## config.mk

```make
export PLATFORM = asap7
export DESIGN_NAME = tdc_evarb_flat
export DESIGN_NICKNAME = d
export VERILOG_FILES = /design/src/rtl/tdc_evarb_pkg.sv /design/src/rtl/tdc_evarb_if.sv /design/src/rtl/tdc_evarb_fifo.sv /design/src/rtl/tdc_evarb.sv /design/src/flat_wrapper.sv
export SDC_FILE = /design/constraint.sdc
export NUM_CORES = 1
export LEC_CHECK = 0
export ABC_CLOCK_PERIOD_IN_PS = 670
export BUFFER_PORTS_ARGS = -buffer_cell BUFx4_ASAP7_75t_R
export CAP_MARGIN = 20
export CORE_MARGIN = 2.5
export CORE_UTILIZATION = 35
export CORNER = TC
export DETAILED_ROUTE_END_ITERATION = 12
export PLACE_DENSITY = 0.64
export SLEW_MARGIN = 20
export SYNTH_ARGS = -nofsm -noshare
export SYNTH_HDL_FRONTEND = slang
export SYNTH_SLANG_ARGS = --single-unit
```

## constraint.sdc

```tcl
# times in ps, capacitances in fF
create_clock -name sys_clk -period 670 [get_ports sys_clk]
set_input_delay 167.5 -clock sys_clk [delete_from_list [all_inputs] [get_ports sys_clk]]
set_output_delay 167.5 -clock sys_clk [all_outputs]
set_load 2 [all_outputs]
```

## src/rtl/tdc_evarb_pkg.sv

```systemverilog
// Shared constants for the TDC event arbiter: CSR word map, bit positions and FIFO entry layout.
package tdc_evarb_pkg;

    localparam int TS_W  = 32;
    localparam int CH_W  = 3;
    localparam int POL_W = 1;

    localparam logic [9:0] REG_CTRL    = 10'd0;
    localparam logic [9:0] REG_STATUS  = 10'd1;
    localparam logic [9:0] REG_TS      = 10'd2;
    localparam logic [9:0] REG_TAG     = 10'd3;
    localparam logic [9:0] REG_DROPCNT = 10'd4;

    localparam int CTRL_EN       = 0;
    localparam int CTRL_IRQEN    = 1;
    localparam int CTRL_MASK_LSB = 8;

    localparam int STAT_EMPTY     = 0;
    localparam int STAT_FULL      = 1;
    localparam int STAT_LEVEL_LSB = 8;
    localparam int STAT_LEVEL_W   = 5;
    localparam int STAT_OVF_LSB   = 16;

    localparam int TAG_POL = 8;

    typedef struct packed {
        logic [TS_W-1:0]  ts;
        logic [CH_W-1:0]  ch;
        logic [POL_W-1:0] pol;
    } entry_t;

endpackage

```

## src/rtl/tdc_evarb_if.sv

```systemverilog
// CSR bus plus per-channel event handshake. An event is consumed on the clock edge where its ack is high.
interface tdc_evarb_if #(parameter int nchannels = 2);

    logic [13:0]             csr_a;
    logic                    csr_we;
    logic [31:0]             csr_di;
    logic [31:0]             csr_do;
    logic [nchannels-1:0]    ev_stb_i;
    logic [32*nchannels-1:0] ev_ts_i;
    logic [nchannels-1:0]    ev_pol_i;
    logic [nchannels-1:0]    ev_ack_o;
    logic                    irq;

    modport master (
        output csr_a, csr_we, csr_di, ev_stb_i, ev_ts_i, ev_pol_i,
        input  csr_do, ev_ack_o, irq
    );

    modport slave (
        input  csr_a, csr_we, csr_di, ev_stb_i, ev_ts_i, ev_pol_i,
        output csr_do, ev_ack_o, irq
    );

endinterface

```

## src/rtl/tdc_evarb_fifo.sv

```systemverilog
// Synchronous event FIFO; head is registered and already reflects this cycle's push/pop on the next cycle.
module tdc_evarb_fifo
    import tdc_evarb_pkg::*;
#(
    parameter int depth_log2 = 4
) (
    input  logic                clk,
    input  logic                rst,
    input  logic                push,
    input  logic                pop,
    input  entry_t              push_data,
    output entry_t              head,
    output logic                full,
    output logic                empty,
    output logic [depth_log2:0] level
);

    localparam int DEPTH = 1 << depth_log2;

    entry_t                mem [DEPTH];
    logic [depth_log2-1:0] rd_ptr;
    logic [depth_log2-1:0] wr_ptr;
    logic [depth_log2-1:0] rd_next;
    logic [depth_log2:0]   level_next;
    logic                  do_push;
    logic                  do_pop;

    assign full    = (level == (depth_log2+1)'(DEPTH));
    assign empty   = (level == '0);
    assign do_push = push & ~full;
    assign do_pop  = pop & ~empty;
    assign rd_next = do_pop ? rd_ptr + depth_log2'(1) : rd_ptr;

    always_comb begin
        level_next = level;
        case ({do_push, do_pop})
            2'b10:   level_next = level + (depth_log2+1)'(1);
            2'b01:   level_next = level - (depth_log2+1)'(1);
            default: level_next = level;
        endcase
    end

    always_ff @(posedge clk) begin
        if (do_push) mem[wr_ptr] <= push_data;
    end

    always_ff @(posedge clk) begin
        if (rst) begin
            rd_ptr <= '0;
            wr_ptr <= '0;
            level  <= '0;
            head   <= '0;
        end else begin
            rd_ptr <= rd_next;
            level  <= level_next;
            if (do_push) wr_ptr <= wr_ptr + depth_log2'(1);
            // A write landing on the new head slot has not reached mem yet, so bypass it.
            if (level_next == '0)
                head <= '0;
            else if (do_push && rd_next == wr_ptr)
                head <= push_data;
            else
                head <= mem[rd_next];
        end
    end

endmodule

```

## src/rtl/tdc_evarb.sv

```systemverilog
// Round-robin TDC event arbiter feeding a CSR-drained FIFO with level interrupt.
// Optional TDC_EVARB_DROPCNT_EN adds a saturating full-drop counter at CSR word 4.
module tdc_evarb
    import tdc_evarb_pkg::*;
#(
    parameter logic [3:0] csr_addr   = 4'h2,
    parameter int         nchannels  = 2,
    parameter int         depth_log2 = 4
) (
    input logic        sys_clk,
    input logic        sys_rst,
    tdc_evarb_if.slave bus
);

    logic [CH_W-1:0]     rr;
    logic [CH_W-1:0]     grant;
    logic                any_req;
    logic [7:0]          req8;
    int                  scan_idx;
    entry_t              ev_sel;
    entry_t              head;
    logic                full;
    logic                empty;
    logic [depth_log2:0] level;
    logic                ctrl_en;
    logic                irqen;
    logic [7:0]          mask;
    logic [7:0]          ovf;
    logic                sel;
    logic                wr;
    logic [9:0]          word;
    logic                ch_en;
    logic                push;
    logic                pop;
    logic                drop_full;
    logic [31:0]         rd_data;
    logic [15:0]         dropcnt_rd;
    logic                unused_di;

    assign sel       = (bus.csr_a[13:10] == csr_addr);
    assign word      = bus.csr_a[9:0];
    assign wr        = sel & bus.csr_we;
    assign pop       = wr && (word == REG_TAG);
    assign unused_di = ^{bus.csr_di[31:24], bus.csr_di[7:2]};

    // Scan downward so the channel closest to rr (lowest offset) is the last, winning assignment.
    assign req8 = 8'(bus.ev_stb_i);
    always_comb begin
        any_req  = 1'b0;
        grant    = '0;
        scan_idx = 0;
        for (int k = nchannels - 1; k >= 0; k--) begin
            scan_idx = int'(rr) + k;
            if (scan_idx >= nchannels) scan_idx = scan_idx - nchannels;
            if (req8[scan_idx[2:0]]) begin
                any_req = 1'b1;
                grant   = scan_idx[CH_W-1:0];
            end
        end
    end

    always_comb begin
        ev_sel    = '0;
        ev_sel.ch = grant;
        for (int i = 0; i < nchannels; i++) begin
            if (grant == CH_W'(i)) begin
                ev_sel.ts  = bus.ev_ts_i[32*i +: 32];
                ev_sel.pol = bus.ev_pol_i[i];
            end
        end
    end

    assign bus.ev_ack_o = (any_req && !sys_rst) ? (nchannels'(1) << grant) : '0;
    assign ch_en        = ctrl_en & mask[grant];
    assign push         = any_req & ch_en & ~full;
    assign drop_full    = any_req & ch_en & full;
    assign bus.irq      = irqen & ~empty;

    tdc_evarb_fifo #(.depth_log2(depth_log2)) u_fifo (
        .clk       (sys_clk),
        .rst       (sys_rst),
        .push      (push),
        .pop       (pop),
        .push_data (ev_sel),
        .head      (head),
        .full      (full),
        .empty     (empty),
        .level     (level)
    );

    always_ff @(posedge sys_clk) begin
        if (sys_rst) begin
            rr      <= '0;
            ctrl_en <= 1'b0;
            irqen   <= 1'b0;
            mask    <= '0;
            ovf     <= '0;
        end else begin
            if (any_req) rr <= (grant == CH_W'(nchannels - 1)) ? '0 : grant + CH_W'(1);
            if (wr && word == REG_CTRL) begin
                ctrl_en <= bus.csr_di[CTRL_EN];
                irqen   <= bus.csr_di[CTRL_IRQEN];
                mask    <= bus.csr_di[CTRL_MASK_LSB +: 8];
            end
            // A new overflow outranks a same-cycle software clear.
            ovf <= (ovf & ~((wr && word == REG_STATUS) ? bus.csr_di[STAT_OVF_LSB +: 8] : 8'd0))
                 | (drop_full ? (8'd1 << grant) : 8'd0);
        end
    end

`ifdef TDC_EVARB_DROPCNT_EN
    logic [15:0] dropcnt;
    always_ff @(posedge sys_clk) begin
        if (sys_rst)
            dropcnt <= '0;
        else if (wr && word == REG_DROPCNT)
            dropcnt <= '0;
        else if (drop_full && dropcnt != 16'hffff)
            dropcnt <= dropcnt + 16'd1;
    end
    assign dropcnt_rd = dropcnt;
`else
    assign dropcnt_rd = 16'd0;
`endif

    always_comb begin
        rd_data = '0;
        case (word)
            REG_CTRL: begin
                rd_data[CTRL_EN]             = ctrl_en;
                rd_data[CTRL_IRQEN]          = irqen;
                rd_data[CTRL_MASK_LSB +: 8]  = mask;
            end
            REG_STATUS: begin
                rd_data[STAT_EMPTY]                      = empty;
                rd_data[STAT_FULL]                       = full;
                rd_data[STAT_LEVEL_LSB +: STAT_LEVEL_W]  = STAT_LEVEL_W'(level);
                rd_data[STAT_OVF_LSB +: 8]               = ovf;
            end
            REG_TS:  rd_data = head.ts;
            REG_TAG: begin
                rd_data[CH_W-1:0] = head.ch;
                rd_data[TAG_POL]  = head.pol[0];
            end
            REG_DROPCNT: rd_data[15:0] = dropcnt_rd;
            default: rd_data = '0;
        endcase
    end

    always_ff @(posedge sys_clk) begin
        if (sys_rst) bus.csr_do <= '0;
        else         bus.csr_do <= sel ? rd_data : 32'd0;
    end

endmodule

```

## src/flat_wrapper.sv

```systemverilog
// flat-port wrapper written by rule: the top's interface ports become plain ports
module tdc_evarb_flat import tdc_evarb_pkg::*;
#(
    parameter logic [3:0] csr_addr   = 4'h2,
    parameter int         nchannels  = 2,
    parameter int         depth_log2 = 4
)
  (sys_clk, sys_rst, bus_csr_a, bus_csr_we, bus_csr_di, bus_ev_stb_i, bus_ev_ts_i, bus_ev_pol_i, bus_csr_do, bus_ev_ack_o, bus_irq);
  tdc_evarb_if #(.nchannels(nchannels)) bus_i ();
  input logic sys_clk;
  input logic sys_rst;
  input wire logic [$bits(bus_i.csr_a)-1:0] bus_csr_a;
  input wire logic [$bits(bus_i.csr_we)-1:0] bus_csr_we;
  input wire logic [$bits(bus_i.csr_di)-1:0] bus_csr_di;
  input wire logic [$bits(bus_i.ev_stb_i)-1:0] bus_ev_stb_i;
  input wire logic [$bits(bus_i.ev_ts_i)-1:0] bus_ev_ts_i;
  input wire logic [$bits(bus_i.ev_pol_i)-1:0] bus_ev_pol_i;
  output wire logic [$bits(bus_i.csr_do)-1:0] bus_csr_do;
  output wire logic [$bits(bus_i.ev_ack_o)-1:0] bus_ev_ack_o;
  output wire logic [$bits(bus_i.irq)-1:0] bus_irq;
  assign bus_i.csr_a = bus_csr_a;
  assign bus_i.csr_we = bus_csr_we;
  assign bus_i.csr_di = bus_csr_di;
  assign bus_i.ev_stb_i = bus_ev_stb_i;
  assign bus_i.ev_ts_i = bus_ev_ts_i;
  assign bus_i.ev_pol_i = bus_ev_pol_i;
  assign bus_csr_do = bus_i.csr_do;
  assign bus_ev_ack_o = bus_i.ev_ack_o;
  assign bus_irq = bus_i.irq;
  tdc_evarb #(.csr_addr(csr_addr), .nchannels(nchannels), .depth_log2(depth_log2)) u_core (.sys_clk(sys_clk), .sys_rst(sys_rst), .bus(bus_i));
endmodule
```

After elaboration in Yosys (flattened, before gate mapping) --
Memories as Yosys holds them, arrays and structs flattened. A register that Yosys moved wholly into a read port is not among the register bits. Cells that the tools add are included. Widths: inputs -> output; s select.
Storage, ports and cells: bits in registers 66, bits in writable memories 576, bits of input ports 117, output and inout port bits 35, word-level logic and storage cells 91, memories 1
Operators by class: $add $sub $neg 8, $lt $le $gt $ge 5, equal/unequal tests 8, shift-type cells 2, multiplexer cells 30, bitwise gates (word level) 15, reductions and logical operators 12
Memories:
- u_core.u_fifo.mem | depth 16, width 36, read ports 1, clocked after memory_dff 1, wr ports 1, RTL line tdc_evarb_fifo.sv:20 | entry_t mem [DEPTH];
Operators by type and width (count):
- $mux 32 | 2
- $eq 10x2->1 const B | 2
- $mux 8 | 2
- $pmux 8 s2 | 1
- $mux 3 | 5
- $lt 3x4->1 const B | 3
- $pmux 4 s3 | 1
- $eq 10x1->1 const B | 1
- $logic_not 10->1 | 1
- $logic_not 5->1 | 2
- $pmux 5 s2 | 1
- $bmux 1 s3 | 3
- $mux 1 | 9
- $add 4x1->4 const B | 2
- $and 1x1->1 | 8
- $and 8x8->8 | 1
- $not 8->8 | 1
- $or 8x8->8 | 1
- $pmux 2 s4 | 1
- $shl 1x3->8 const A | 1
- $pmux 3 s2 | 1
- $add 5x1->5 const B | 1
- $eq 5x5->1 const B | 1
- $sub 5x1->5 const B | 1
- other kinds (21) | 28

Logic depth before layout (Yosys ltp) --
Gate-level depths: netlist of run 1.
depth in word-level cells 17, mapped depth 14

Hierarchy --
From an unflattened synthesis of run 1, not the netlist that was laid out.
Second synthesis, totals: cells, all modules 4180, area total of the unflattened synthesis 526.805 sq um
Modules (own cells, without submodules):
- tdc_evarb_fifo | times used 1, cells each 3854, area each 487.672 sq um, sequential area each 182.250 sq um
- tdc_evarb | times used 1, cells each 326, area each 39.133 sq um, sequential area each 14.872 sq um

Least setup slack after synthesis of run 1 --
Ideal clock, no wire load.
kind input-to-reg, start input port bus_csr_a[7], end register, netlist name u_core.u_fifo.head[34], library setup time 20.2 ps, data arrival time 568.2 ps, required time 649.8 ps, path slack 81.6 ps, cell stages on the path 12, buffers on the path 2, cell sequence OR4x1 -> NOR2x1 -> AND3x1 -> BUFx2 -> AND2x2 -> FAx1 -> OR4x1 -> OA21x2 -> XNOR2x2 -> OA31x2 -> BUFx2 -> OA211x2
On the way: cells in the longest elaborated chain, start to end 7, elaborated cells between the ends (all ways) 9, those cells by class eq/ne: 3; mux: 2; bitwise: 1; reduce/logical: 3
RTL lines:
- start, declared | RTL line flat_wrapper.sv:12 | input wire logic [$bits(bus_i.csr_a)-1:0] bus_csr_a;
- $eq 10x2->1 * | RTL line tdc_evarb.sv:43 | assign pop = wr && (word == REG_TAG);
- $logic_and 1x1->1 * | RTL line tdc_evarb.sv:43
- $and 1x1->1 * | RTL line tdc_evarb_fifo.sv:31 | assign do_pop = pop & ~empty;
- $eq 2x1->1 / $eq 2x2->1 (equally long branches) | RTL line tdc_evarb_fifo.sv:36 | case ({do_push, do_pop})
- $pmux 5 s2 | RTL line tdc_evarb_fifo.sv:36
- $logic_not 5->1 | RTL line tdc_evarb_fifo.sv:58 | if (level_next == '0)
- $reduce_or 2->1 (no line)
Every way passes the cells marked *; elsewhere a longest branch is shown, timed or not. A chain may end at the register's enable or synchronous reset.

Worst setup path after layout of run 1 --
start input port bus_csr_a[7], end register, netlist name u_core.u_fifo.head[20]
On the way: cells in the longest elaborated chain, start to end 7, elaborated cells between the ends (all ways) 9, those cells by class eq/ne: 3; mux: 2; bitwise: 1; reduce/logical: 3
RTL lines (RTL line):
- $eq 10x2->1 * | tdc_evarb.sv:43
- $logic_and 1x1->1 * | tdc_evarb.sv:43
- $and 1x1->1 * | tdc_evarb_fifo.sv:31
- $eq 2x1->1 / $eq 2x2->1 (equally long branches) | tdc_evarb_fifo.sv:36
- $pmux 5 s2 | tdc_evarb_fifo.sv:36
- $logic_not 5->1 | tdc_evarb_fifo.sv:58
- $reduce_or 2->1 (no line)
Marks and branches as above.

==> key figures, run 1 <==
Setup path
  – CP Launch Type: primary input
  – Critical Path AT: 648 ps
  – Crit. End Element: flip-flop
  – Critical Path RT: around 750 ps
  – CP Class: primary input to flip-flop
  – Crit-path max FO: slightly below 80

Floorplanning
  – I/O pin cnt: 152
  – CORE AREA: roughly 1300 sq um
  – Initial core utilization: between 30% and 40%
  – Die Wd: slightly above 40 microns
  – Die Ht: a little over 40 microns
  – Die area: 1690 sq um
  – Rows: around 130

Placement
  – Placed cell areas: around 460 sq um
  – DP Wirelength: approximately 6.6 mm
  – Routability congestion estimate: approximately 0.57
  – Buffers on Ports: around 140
  – Placed Instances: 3733

Drt
  – WL final: 11.3 mm
  – M4 WL: between 1 and 1.5 mm
  – Drt first pass iters: 4
  – Wl on M2: ~4.7 mm
  – Via Count: ~32000
  – Iteration-0 DRC Markers: ~630
  – Residual DRC: 0
  – M3 wire len: 5.34 mm
  – Via/cell ratio: approximately 8.5
  – Antenna-violating nets left: 0
  – DR WL/cell: between 2 and 3 microns

GRT
  – Global route overflow: 0
  – Global-route wire length before repair: around 16 mm
  – Number of global-route vias before repair: between 20000 and 30000
  – GRT Util Overall: between 7 and 8%
  – Largest net degree at the start of global routing: around 80

Clock network
  – Clock Latency Late Sink: between 90 and 100 ps
  – CTS tree: done
  – Clock buffer depth: 3
  – Post-CTS Resized: 0
  – Clk slew on worst S/H paths: 17 ps
  – Clk sink count: between 600 and 700
  – CTS Buf Count: 36
  – H-tree levels: 2
  – # Post-CTS Setup Buffers: 0
  – Root buf cell: BUFx8
  – Hold buffers post-CTS: 0

Synth
  – Register area share after synthesis: between 40% and 50%
  – Ys async rst share: 0%
  – Synth Flop Type: DFFHQNx1
  – Synthesized area per cell: 0.130 sq um
  – Mapped Cells: between 3000 and 4000
  – Syn_nets: between 3000 and 4000
  – Post-synthesis register bit count: ~640
  – Mapped Area: between 400 and 500 sq um
  – Synth warnings: 1
  – Cell variety after synth: 39

Timing
  – Worst Tran Pin Value: ~220 ps
  – Final hold slack: 41.1 ps
  – Relative slew slack: between 20% and 30%
  – Max Slew Vio Count: 0
  – Fin Clk Skew: roughly 11 ps
  – Hold Vio Cnt, Final: 0
  – Final critical-path share of the clock period: 85.1%
  – RSZ-0062 raised after global routing: no
  – Max frequency: approximately 1800 MHz
  – Final setup viols: 0
  – Post-route setup TNS: 0 ps
  – Post-layout min period: between 500 and 600 ps

Layout
  – Layout area overhead: 4.86%
  – # diodes: 0
  – Post-route insts no fill: 3794
  – Share of cells above drive strength 1: between 30% and 40%
  – Post-route cell area: 479 sq um
  – Final Util: between 30 and 40%
  – Nets: around 3600

Power and ir drop
  – Lkg Pwr: approximately 0.47 uW
  – VDD IR max: between 2000 and 2500 uV
  – Pwr dens: ~4600 nW/um^2

Run status
  – Status: finished clean

Job
  – Max-cap viol count: 0

Worst hold path
  – Worst min-delay path class: flip-flop to flip-flop
## state kept, by name (all words and copies together) (netlist names)
signal / count
u_core.u_fifo.head: 34
u_core.rr: 1
u_core.u_fifo.rd_ptr: 4
u_core.u_fifo.level: 5
u_core.u_fifo.mem: 544
u_core.bus.csr_do: 32
u_core.ovf: 8
u_core.mask: 8
u_core.ctrl_en: 1
u_core.irqen: 1
u_core.u_fifo.wr_ptr: 4
## cell usage after synthesis, types with 3 or more instances
cell | number | area share, %
BUFx2 | 310 | 4.9
OR4x1 | 42 | 0.94
OR3x1 | 11 | 0.21
AO21x1 | 245 | 4.7
OA211x2 | 55 | 1.4
AOI21x1 | 37 | 0.94
OA222x2 | 35 | 1.3
NAND2x1 | 785 | 15
AOI221x1 | 35 | 1.6
AND3x1 | 221 | 4.2
INVx1 | 129 | 1.2
AO211x2 | 3 | 0.15
OAI22x1 | 11 | 0.35
XNOR2x2 | 12 | 0.42
OA21x2 | 583 | 13
OR5x1 | 7 | 0.18
OR2x2 | 7 | 0.13
AOI211x1 | 7 | 0.27
BUFx3 | 23 | 0.44
BUFx6f | 7 | 0.22
NOR2x1 | 92 | 1.8
AOI22x1 | 33 | 1.1
AND2x2 | 65 | 1.2
DFFHQNx1 | 642 | 41
AO32x1 | 102 | 2.6
## critical path, cell delays in order
cell and delay, ps:
BUFx4 22, OR4x1 47, OR3x1 40, BUFx6f 36, OAI21x1 58, NAND2x2 30
BUFx24 37, BUFx3 48, AO21x1 25, AOI221x1 17, AO32x1 39, OA211x2 30
## cells by family (layout without fill, tap and decap cells)
kind of cell | count (synthesis) | in the layout | synth area share, %
AOI/OAI and AO/OA | 1150 | 1150 | 27.5
buffers and inverters | 470 | 414 | 6.87
DFF | 642 | 642 | 41.0
and+or+nand+nor | 1240 | 1240 | 24.1
xor gates and xnor gates | 14 | 14 | 0.495
adders and majority gates | 1 | 1 | 0.0447
## power breakdown
| part | switching [uW] | internal (uW) |
|---|---|---|
| Combinational | 81.1 | 100 |
| Clock | 397 | 421 |
| Sequential | 37.8 | 1170 |
| Total | 516 | 1690 |
## routing by layer
| layer | track usage [%] | share of wire, % |
|---|---|---|
| M3 | 15.3 | 47 |
| M4 | 1.56 | 9.1 |
| M6 | 0 | 0 |
| M5 | 1.28 | 2.4 |
| M2 | 19.0 | 41 |
| M7 | 0 | 0 |
## per-stage QoR
stage	power (uW)	worst slack (ps)
global route	2260	96.4
floorplan	1400	81.6
finish	2210	99.5
CTS	2220	129
global placement	1430	33.9
detailed placement	1430	28.2
## final cells by class
cell class              instances  area (sq um)
fillers                      5929           816
multi-input cells            2405           238
flip-flops and latches        642           187
repair buffers                224          24.0
clock buffers                  56          13.6
well taps                     333          9.71
inverters                     129          5.64
clock inverters                 5         0.671
## cells in the final DEF, fill, tap and decap left out, types with 3 or more instances in the layout
cell | synthesis | final
BUFx6f | 7 | 27
BUFx8 | 0 | 5
OAI22x1 | 11 | 11
OA21x2 | 583 | 583
BUFx16f | 0 | 32
XNOR2x2 | 12 | 12
AND3x1 | 221 | 221
NAND2x1 | 785 | 785
OR3x1 | 11 | 11
AO21x1 | 245 | 245
NOR2x1 | 92 | 92
BUFx3 | 23 | 55
DFFHQNx1 | 642 | 641
OR4x1 | 42 | 42
INVx1 | 129 | 129
OR2x2 | 7 | 7
AOI221x1 | 35 | 35
AO211x2 | 3 | 3
BUFx4 | 0 | 137
INVx3 | 0 | 3
AND2x2 | 65 | 65
AOI21x1 | 37 | 37
AO32x1 | 102 | 102
AOI211x1 | 7 | 7
BUFx4f | 1 | 6
OA222x2 | 35 | 35
BUFx2 | 310 | 7
OR5x1 | 7 | 7
OA211x2 | 55 | 55
AOI22x1 | 33 | 33
BUFx10 | 0 | 10
## path summary, 6_finish.rpt
| path | from | endpoint | slack, ps | depth (start not counted) |
|---|---|---|---|---|
| max | bus_csr_a[7] | u_core.u_fifo.head[20]$_SDFF_PP0_ | 100 | 12 |
| min | u_core.u_fifo.head[28]$_SDFF_PP0_ | u_core.bus.csr_do[24]$_SDFF_PP0_ | 41 | 1 |
| min reg2reg | u_core.u_fifo.head[28]$_SDFF_PP0_ | u_core.bus.csr_do[24]$_SDFF_PP0_ | 41 | 1 |
| max reg2reg | u_core.u_fifo.level[2]$_SDFF_PP0_ | u_core.u_fifo.head[20]$_SDFF_PP0_ | 119 | 10 |
No activity file was read; power rests on OpenSTA's default activity.
==> run 2, diff against run 1 <==
- CORE_UTILIZATION: 35 -> 45
- PLACE_DENSITY: 0.64 -> 0.75
==> run 2 against run 1 <==
Non-clock buffer count decreased by 1. Clock skew shrank 2.6 ps. Via count grew 1.1%. Core utilization up 11 points. First-iteration DRC count increased by 15%. Die area down 20%. Count of clock-buffer cells in the layout unchanged. Setup slack improved by 16 ps. Cell area decreased by 0.28%. Critical path depth decreased by 2.
==> key figures, run 2 (same netlist as run 1, synthesis figures left out) <==
Floorplanning
  – CORE AREA: 1000 sq um (-22%)
  – Die Wd: 36.9 microns (-10%)
  – Die Ht: 36.9 microns (-10%)
  – Initial core utilization: 45.5% (+10 points)
  – I/O pin cnt: 152 (unchanged)
  – Die area: 1360 sq um (-20%)
  – Rows: 117 (-12%)

Drt
  – Antenna-violating nets left: 0 (unchanged)
  – Drt first pass iters: 6 (+2)
  – Iteration-0 DRC Markers: 722 (+15%)
  – Residual DRC: 0 (unchanged)
  – Via Count: 32400 (+1.1%)
  – DR WL/cell: 2.91 microns (-2.4%)
  – WL final: 10.9 mm (-3.5%)
  – Via/cell ratio: 8.65 (+2.3%)

Timing
  – Post-route setup TNS: 0 ps (unchanged)
  – Worst Tran Pin Value: 208 ps (-16.5 ps)
  – Final critical-path share of the clock period: 82.7% (-2.4 points)
  – Final worst slack: 116 ps (+16.3 ps)
  – Relative slew slack: 35.0% (+5.2 points)
  – RSZ-0062 raised after global routing: no
  – Hold Vio Cnt, Final: 0 (unchanged)
  – Final setup viols: 0 (unchanged)
  – Fin Clk Skew: 8.75 ps (-2.62 ps)
  – Max Slew Vio Count: 0 (unchanged)
  – Max frequency: 1800 MHz (+2.9%)
  – Post-layout min period: 554 ps (-16.3 ps)

Setup path
  – CP Class: primary input to flip-flop
  – CP cell instances: BUFx4, OR4x1, OR3x1, OR4x1, NAND2x2, BUFx24, AO21x1, AOI221x1, AO32x1, OA211x2
  – Critical Path RT: 755 ps (+7 ps)
  – CP Launch Type: primary input
  – Crit. End Element: flip-flop
  – Top cell by count, worst path: OR4x1
  – CP top delay family: simple AND/OR/NAND/NOR gates
  – CP peak stage delay: 82 ps (+23 ps)
  – Crit-path max FO: 125 (+62%)
  – Critical Path AT: 639 ps (-9 ps)
  – Crit path buf inv count: 2 (-2)
  – Critical Path Slowest Stage Cell: OR4x1

Job
  – Max-cap viol count: 0 (unchanged)

Layout
  – Area of the multi-input gates: 238 sq um (unchanged)
  – Top flop regs: u_core.u_fifo.mem x544, u_core.u_fifo.head x34, u_core.bus.csr_do x32
  – Filler cell count: 4787 (-19%)
  – Most frequent cells in the layout: NAND2x1 (785), DFFHQNx1 (641), OA21x2 (583)
  – Share of cells above drive strength 1: 30.4% (-0.040 points)
  – Most common cell after layout, fill and taps aside: NAND2x1
  – Sequential Area: 187 sq um (unchanged)
  – Most flop-heavy register: u_core.u_fifo.mem
  – Nets: 3553 (-0.084%)
  – # diodes: 0 (unchanged)
  – Max FFs per register: 544 (unchanged)
  – Layout area overhead: 4.57%

GRT
  – Global route overflow: 0 (unchanged)
  – Global-route wire length before repair: 16.0 mm (-2.5%)
  – Largest net degree at the start of global routing: 126 (+54%)
  – Number of global-route vias before repair: 27500 (+0.72%)
  – GRT Util Overall: 9.20% (+1.5 points)

Worst hold path
  – Worst min-delay path class: flip-flop to flip-flop

Placement
  – Pre-CTS setup slack: 38.0 ps (+9.75 ps)
  – DP Wirelength: 6.34 mm (-4.0%)
  – Buffers on Ports: 137 (unchanged)
  – Routability congestion estimate: 0.571 (+0.11%)

Clock network
  – CTS tree: done
  – Hold buffers post-CTS: 0 (unchanged)
  – Clk slew on worst S/H paths: 18 ps (about the same)
  – CTS Buf Count: 34 (-5.6%)
  – Post-CTS Resized: 0 (unchanged)
  – Clk sink count: 642 (unchanged)
  – Clock Latency Late Sink: 95 ps (-4 ps)
  – # Post-CTS Setup Buffers: 0 (unchanged)
  – Root buf cell: BUFx8
  – Clock buffer depth: 3 (unchanged)
  – H-tree levels: 2 (unchanged)

Power and ir drop
  – Pwr dens: 4630 nW/um^2 (+0.40%)
  – Comb power frac: 8.2% (about the same)
  – Lkg Pwr: 0.469 uW (about the same)
  – Sw Pwr: 510 uW (-1.2%)
  – Clock Power Share: 37.1% (about the same)
  – Cell Int Power: 1700 uW (+0.53%)
  – Switching part of the total power: 23.0% (-0.31 points)
  – Sequential share of power: 54.7% (about the same)
  – VDD IR max: 4260 uV (+93%)

Run status
  – Status: finished clean
==> run 2: cell count changes in the layout (fill, tap and decap cells not counted) <==
cell	previous run	this run
CKINVDCx6p67	1	0
INVx8	0	1
INVx5	1	0
BUFx16f	32	30
BUFx24	1	4
BUFx6f	27	25
BUFx3	55	57
BUFx10	10	8
==> run 2: stage by stage <==
step | util (%) | std cells | total power (uW) | hold WS (ps) | instance area, sq um
6_report | 47.6 | 3752 | 2210 | 44.0 | 478
5_1_grt | 47.6 | 3752 | 2250 | 46.1 | 478
4_1_cts | 47.6 | 3752 | 2220 | 46.0 | 478
3_5_place_dp | 46.1 | 3692 | 1430 | 49.2 | 464
3_3_place_gp | 46.1 | 3692 | 1430 | 49.4 | 464
2_1_floorplan | - | 3517 | 1400 | 48.6 | 457
==> run 2: area by class of cell <==
cell class	count	area share, %
Timing Repair Buffer	223	5.00
Tap cell	293	1.79
Inverter	129	1.18
Sequential cell	642	39.2
Clock buffer	56	2.89
Multi-Input combinational cell	2405	49.9
Clock inverter	4	0.0763
==> run 2: path summary, 6_finish.rpt <==
check / slack, ps / depth (start not counted) / end / from
min: 44 / 1 / u_core.bus.csr_do[27]$_SDFF_PP0_ / u_core.u_fifo.head[31]$_SDFF_PP0_
max reg2reg: 158 / 10 / u_core.u_fifo.head[20]$_SDFF_PP0_ / u_core.u_fifo.level[2]$_SDFF_PP0_
min reg2reg: 44 / 1 / u_core.bus.csr_do[27]$_SDFF_PP0_ / u_core.u_fifo.head[31]$_SDFF_PP0_
max: 116 / 10 / u_core.u_fifo.head[31]$_SDFF_PP0_ / bus_csr_a[5]
==> run 2: power groups by stage <==
stage,clock [uW],combinational [uW],sequential [uW]
after floorplan,0,152,1240
after global placement,0,179,1250
after detailed placement,0,181,1250
after CTS,822,182,1210
after global routing,852,191,1210
final,820,182,1210
==> run 2: worst reg2reg max path: stages, from the launching register on <==
cell	delay, ps
DFFHQNx1	76
AND5x2	53
OR5x1	71
BUFx3	45
OR2x2	37
OR4x1	38
OA21x2	20
XNOR2x2	31
OA31x2	52
BUFx6f	36
OA211x2	38
==> run 2: metal layers <==
layer | track usage [%] | part of all wire [%] | wire length, microns | vias up
M2 | 23.1 | 39 | 4250 | 18100
M6 | 0 | 0 | 0 | 0
M7 | 0 | 0 | 0 | -
M3 | 18.5 | 48 | 5180 | 2222
M1 | - | - | - | 11900
M5 | 1.29 | 2.0 | 218 | 0
M4 | 1.72 | 11 | 1250 | 195
==> run 3, diff against run 2 <==
- ABC_CLOCK_PERIOD_IN_PS: 670 -> 460
- PLACE_DENSITY: 0.75 -> 0.77
- clock period: 670 -> 460 ps (I/O delays scaled with it)
==> run 3 against run 2 <==
Flip-flop and latch count unchanged. Combinational power grew 52%. Routed wire length grew 1.3%. Largest power group unchanged. Sequential share of layout area shrank 1.5 points. Register-to-register slack worse by 150 ps. Largest cell class unchanged. Non-clock buffer count grew 157.
==> key figures, run 3 (same netlist as run 1, synthesis figures left out) <==
Run status
  – Status: finished clean

Placement
  – Buffers on Ports: 137 (unchanged)
  – Placed Instances: 3846 (+4.2%)
  – Routability congestion estimate: 0.578 (+1.2%)
  – DP Wirelength: 7.04 mm (+11%)
  – Placed cell areas: 482 sq um (+4.0%)

Setup path
  – CP cell instances: BUFx3, AND5x1, AO211x2, AND2x4, FAx1, OR4x1, OA21x2, XNOR2x2, OA31x2, BUFx6f, OA211x2
  – CP top delay family: compound AO/OA/AOI/OAI gates
  – CP Class: flip-flop to flip-flop
  – CP peak stage delay: 60 ps (-21 ps)
  – Critical Path AT: 538 ps (-100 ps)
  – Crit path buf inv count: 2 (unchanged)
  – Critical Path Slowest Stage Cell: DFFHQNx1
  – Crit-path max FO: 18 (-86%)
  – Critical Path RT: 546 ps (-209 ps)
  – CP Launch Type: flip-flop
  – Crit. End Element: flip-flop

Clock network
  – CTS tree: done
  – Root buf cell: BUFx8
  – Clock Latency Late Sink: 99 ps (+4 ps)
  – Clk sink count: 642 (unchanged)
  – Hold buffers post-CTS: 0 (unchanged)
  – H-tree levels: 2 (unchanged)
  – Clk slew on worst S/H paths: 18 ps (about the same)
  – Clock buffer depth: 3 (unchanged)
  – CTS Buf Count: 35 (+2.9%)

GRT
  – GR peak layer: M2
  – Largest net degree at the start of global routing: 48 (-62%)
  – Number of global-route vias before repair: 28400 (+3.0%)
  – M3 usage: 19.0% (+0.52 points)
  – Global route overflow: 0 (unchanged)
  – Grt M2 use: 22.4% (-0.66 points)
  – Global-route wire length before repair: 16.3 mm (+1.8%)
  – M4 Use GR: 2.43% (+0.71 points)
  – GRT Util Overall: 9.37% (+0.17 points)

Floorplanning
  – CORE AREA: 1000 sq um (unchanged)
  – Die area: 1360 sq um (unchanged)
  – I/O pin cnt: 152 (unchanged)
  – Rows: 117 (unchanged)
  – Die Wd: 36.9 microns (unchanged)
  – Die Ht: 36.9 microns (unchanged)
  – Initial core utilization: 45.5% (unchanged)

Layout
  – Post-route insts no fill: 3909 (+4.2%)
  – Max FFs per register: 544 (unchanged)
  – Layout area overhead: 8.86%
  – # diodes: 0 (unchanged)
  – Nets: 3711 (+4.4%)
  – Most frequent cells in the layout: NAND2x1 (784), DFFHQNx1 (641), OA21x2 (583)
  – Share of cells above drive strength 1: 33.5% (+3.1 points)
  – Top flop regs: u_core.u_fifo.mem x544, u_core.u_fifo.head x34, u_core.bus.csr_do x32
  – Filler cell count: 4683 (-2.2%)
  – Most flop-heavy register: u_core.u_fifo.mem
  – Final Util: 49.5% (+2.0 points)
  – Most common cell after layout, fill and taps aside: NAND2x1
  – Post-route cell area: 497 sq um (+4.1%)

Power and ir drop
  – Switching part of the total power: 23.2% (+0.12 points)
  – Comb power frac: 8.4% (+0.2 points)
  – Cell Int Power: 2520 uW (+48%)
  – Clock Power Share: 37.8% (+0.7 points)
  – VDD IR max: 4200 uV (-1.3%)
  – Sw Pwr: 760 uW (+49%)
  – Pwr dens: 6600 nW/um^2 (+42%)
  – Sequential share of power: 53.7% (-1.0 points)
  – Lkg Pwr: 0.517 uW (+10%)

Timing
  – Post-route setup TNS: 0 ps (unchanged)
  – RSZ-0062 raised after global routing: no
  – Max Slew Vio Count: 0 (unchanged)
  – Final critical-path share of the clock period: approximately 98%
  – Max frequency: around 2200 MHz
  – Hold Vio Cnt, Final: 0 (unchanged)
  – Worst Tran Pin Value: 188 ps (-20.5 ps)
  – Relative slew slack: 41.4% (+6.4 points)
  – Fin Clk Skew: 11.1 ps (+2.39 ps)
  – Post-layout min period: about 450 ps
  – Final setup viols: 0 (unchanged)

Drt
  – Iteration-0 DRC Markers: 613 (-15%)
  – DR WL/cell: 2.82 microns (-2.8%)
  – Residual DRC: 0 (unchanged)
  – Via Count: 32900 (+1.3%)
  – Antenna-violating nets left: 0 (unchanged)
  – Via/cell ratio: 8.41 (-2.7%)
  – Drt first pass iters: 4 (-2)
  – WL final: 11.0 mm (+1.3%)

Job
  – Max-cap viol count: 0 (unchanged)

Worst hold path
  – Worst min-delay path class: primary input to flip-flop
## run 3: cell count changes in the layout (fill, tap and decap cells not counted), sizes merged
cell / previous run / this run
BUF: 279 / 432
INV: 133 / 136
CKINVDC: 0 / 1
## run 3: power by group through the flow
stage / Combinational (uW) / Clock (uW) / Sequential (uW)
floorplan: 221 / 0 / 1810
global placement: 272 / 0 / 1820
detailed placement: 275 / 0 / 1820
CTS: 276 / 1240 / 1770
global route: 289 / 1290 / 1760
finish: 277 / 1240 / 1760
## run 3: layout make-up
class	instances	area, sq um	area share (%)
Timing Repair Buffer	380	42.4	8.52
Tap cell	293	8.54	1.72
Clock inverter	8	0.948	0.191
Multi-Input combinational cell	2405	239	48.0
Sequential cell	642	187	37.6
Clock buffer	52	14.2	2.85
Inverter	129	5.64	1.13
## run 3: worst register-to-register path: cells and delay by family, from the launching register on
| family | cells | stage delay [ps] |
|---|---|---|
| buffers and inverters | 2 | 54 |
| AO/OA/AOI/OAI | 4 | 147 |
| AND/OR/NAND/NOR | 3 | 122 |
| XOR/XNOR | 1 | 28 |
| flip-flops | 1 | 60 |
| adder cells (fa/ha/maj) | 1 | 28 |
## run 3: what timing repair did
item | in CTS | in global routing
gates resized for setup | 0 | 0
hold endpoints to repair | 0 | 0
setup buffers | 0 | 3
setup endpoints to repair | 0 | 30
## run 3: metal layers
| layer | wire (microns) | share of wire, % | up-vias |
|---|---|---|---|
| M3 | 5280 | 48 | 2286 |
| M7 | 0 | 0 | - |
| M6 | 0 | 0 | 0 |
| M5 | 278 | 2.5 | 2 |
| M1 | - | - | 12200 |
| M4 | 1410 | 13 | 234 |
| M2 | 4070 | 37 | 18100 |
## run 3: per-stage QoR
step | hold WS [ps] | setup slack, ps | power (uW)
3_5_place_dp | 49.1 | -58.4 | 2090
2_1_floorplan | 48.6 | -48.0 | 2030
6_report | 39.2 | 7.59 | 3280
5_1_grt | 33.3 | 4.63 | 3340
4_1_cts | 31.8 | 6.04 | 3280
3_3_place_gp | 49.2 | -56.7 | 2090
## run 3: worst paths after layout
path                                          start                                 to  slack [ps]  cells after the start
setup reg to reg  u_core.u_fifo.level[3]$_SDFF_PP0_  u_core.u_fifo.head[10]$_SDFF_PP0_           8                     11
setup / recovery  u_core.u_fifo.level[3]$_SDFF_PP0_  u_core.u_fifo.head[10]$_SDFF_PP0_           8                     11
hold / removal                       bus_csr_di[23]           u_core.ovf[7]$_SDFF_PP0_          39                      2
hold reg to reg    u_core.u_fifo.head[9]$_SDFF_PP0_    u_core.bus.csr_do[5]$_SDFF_PP0_          43                      1
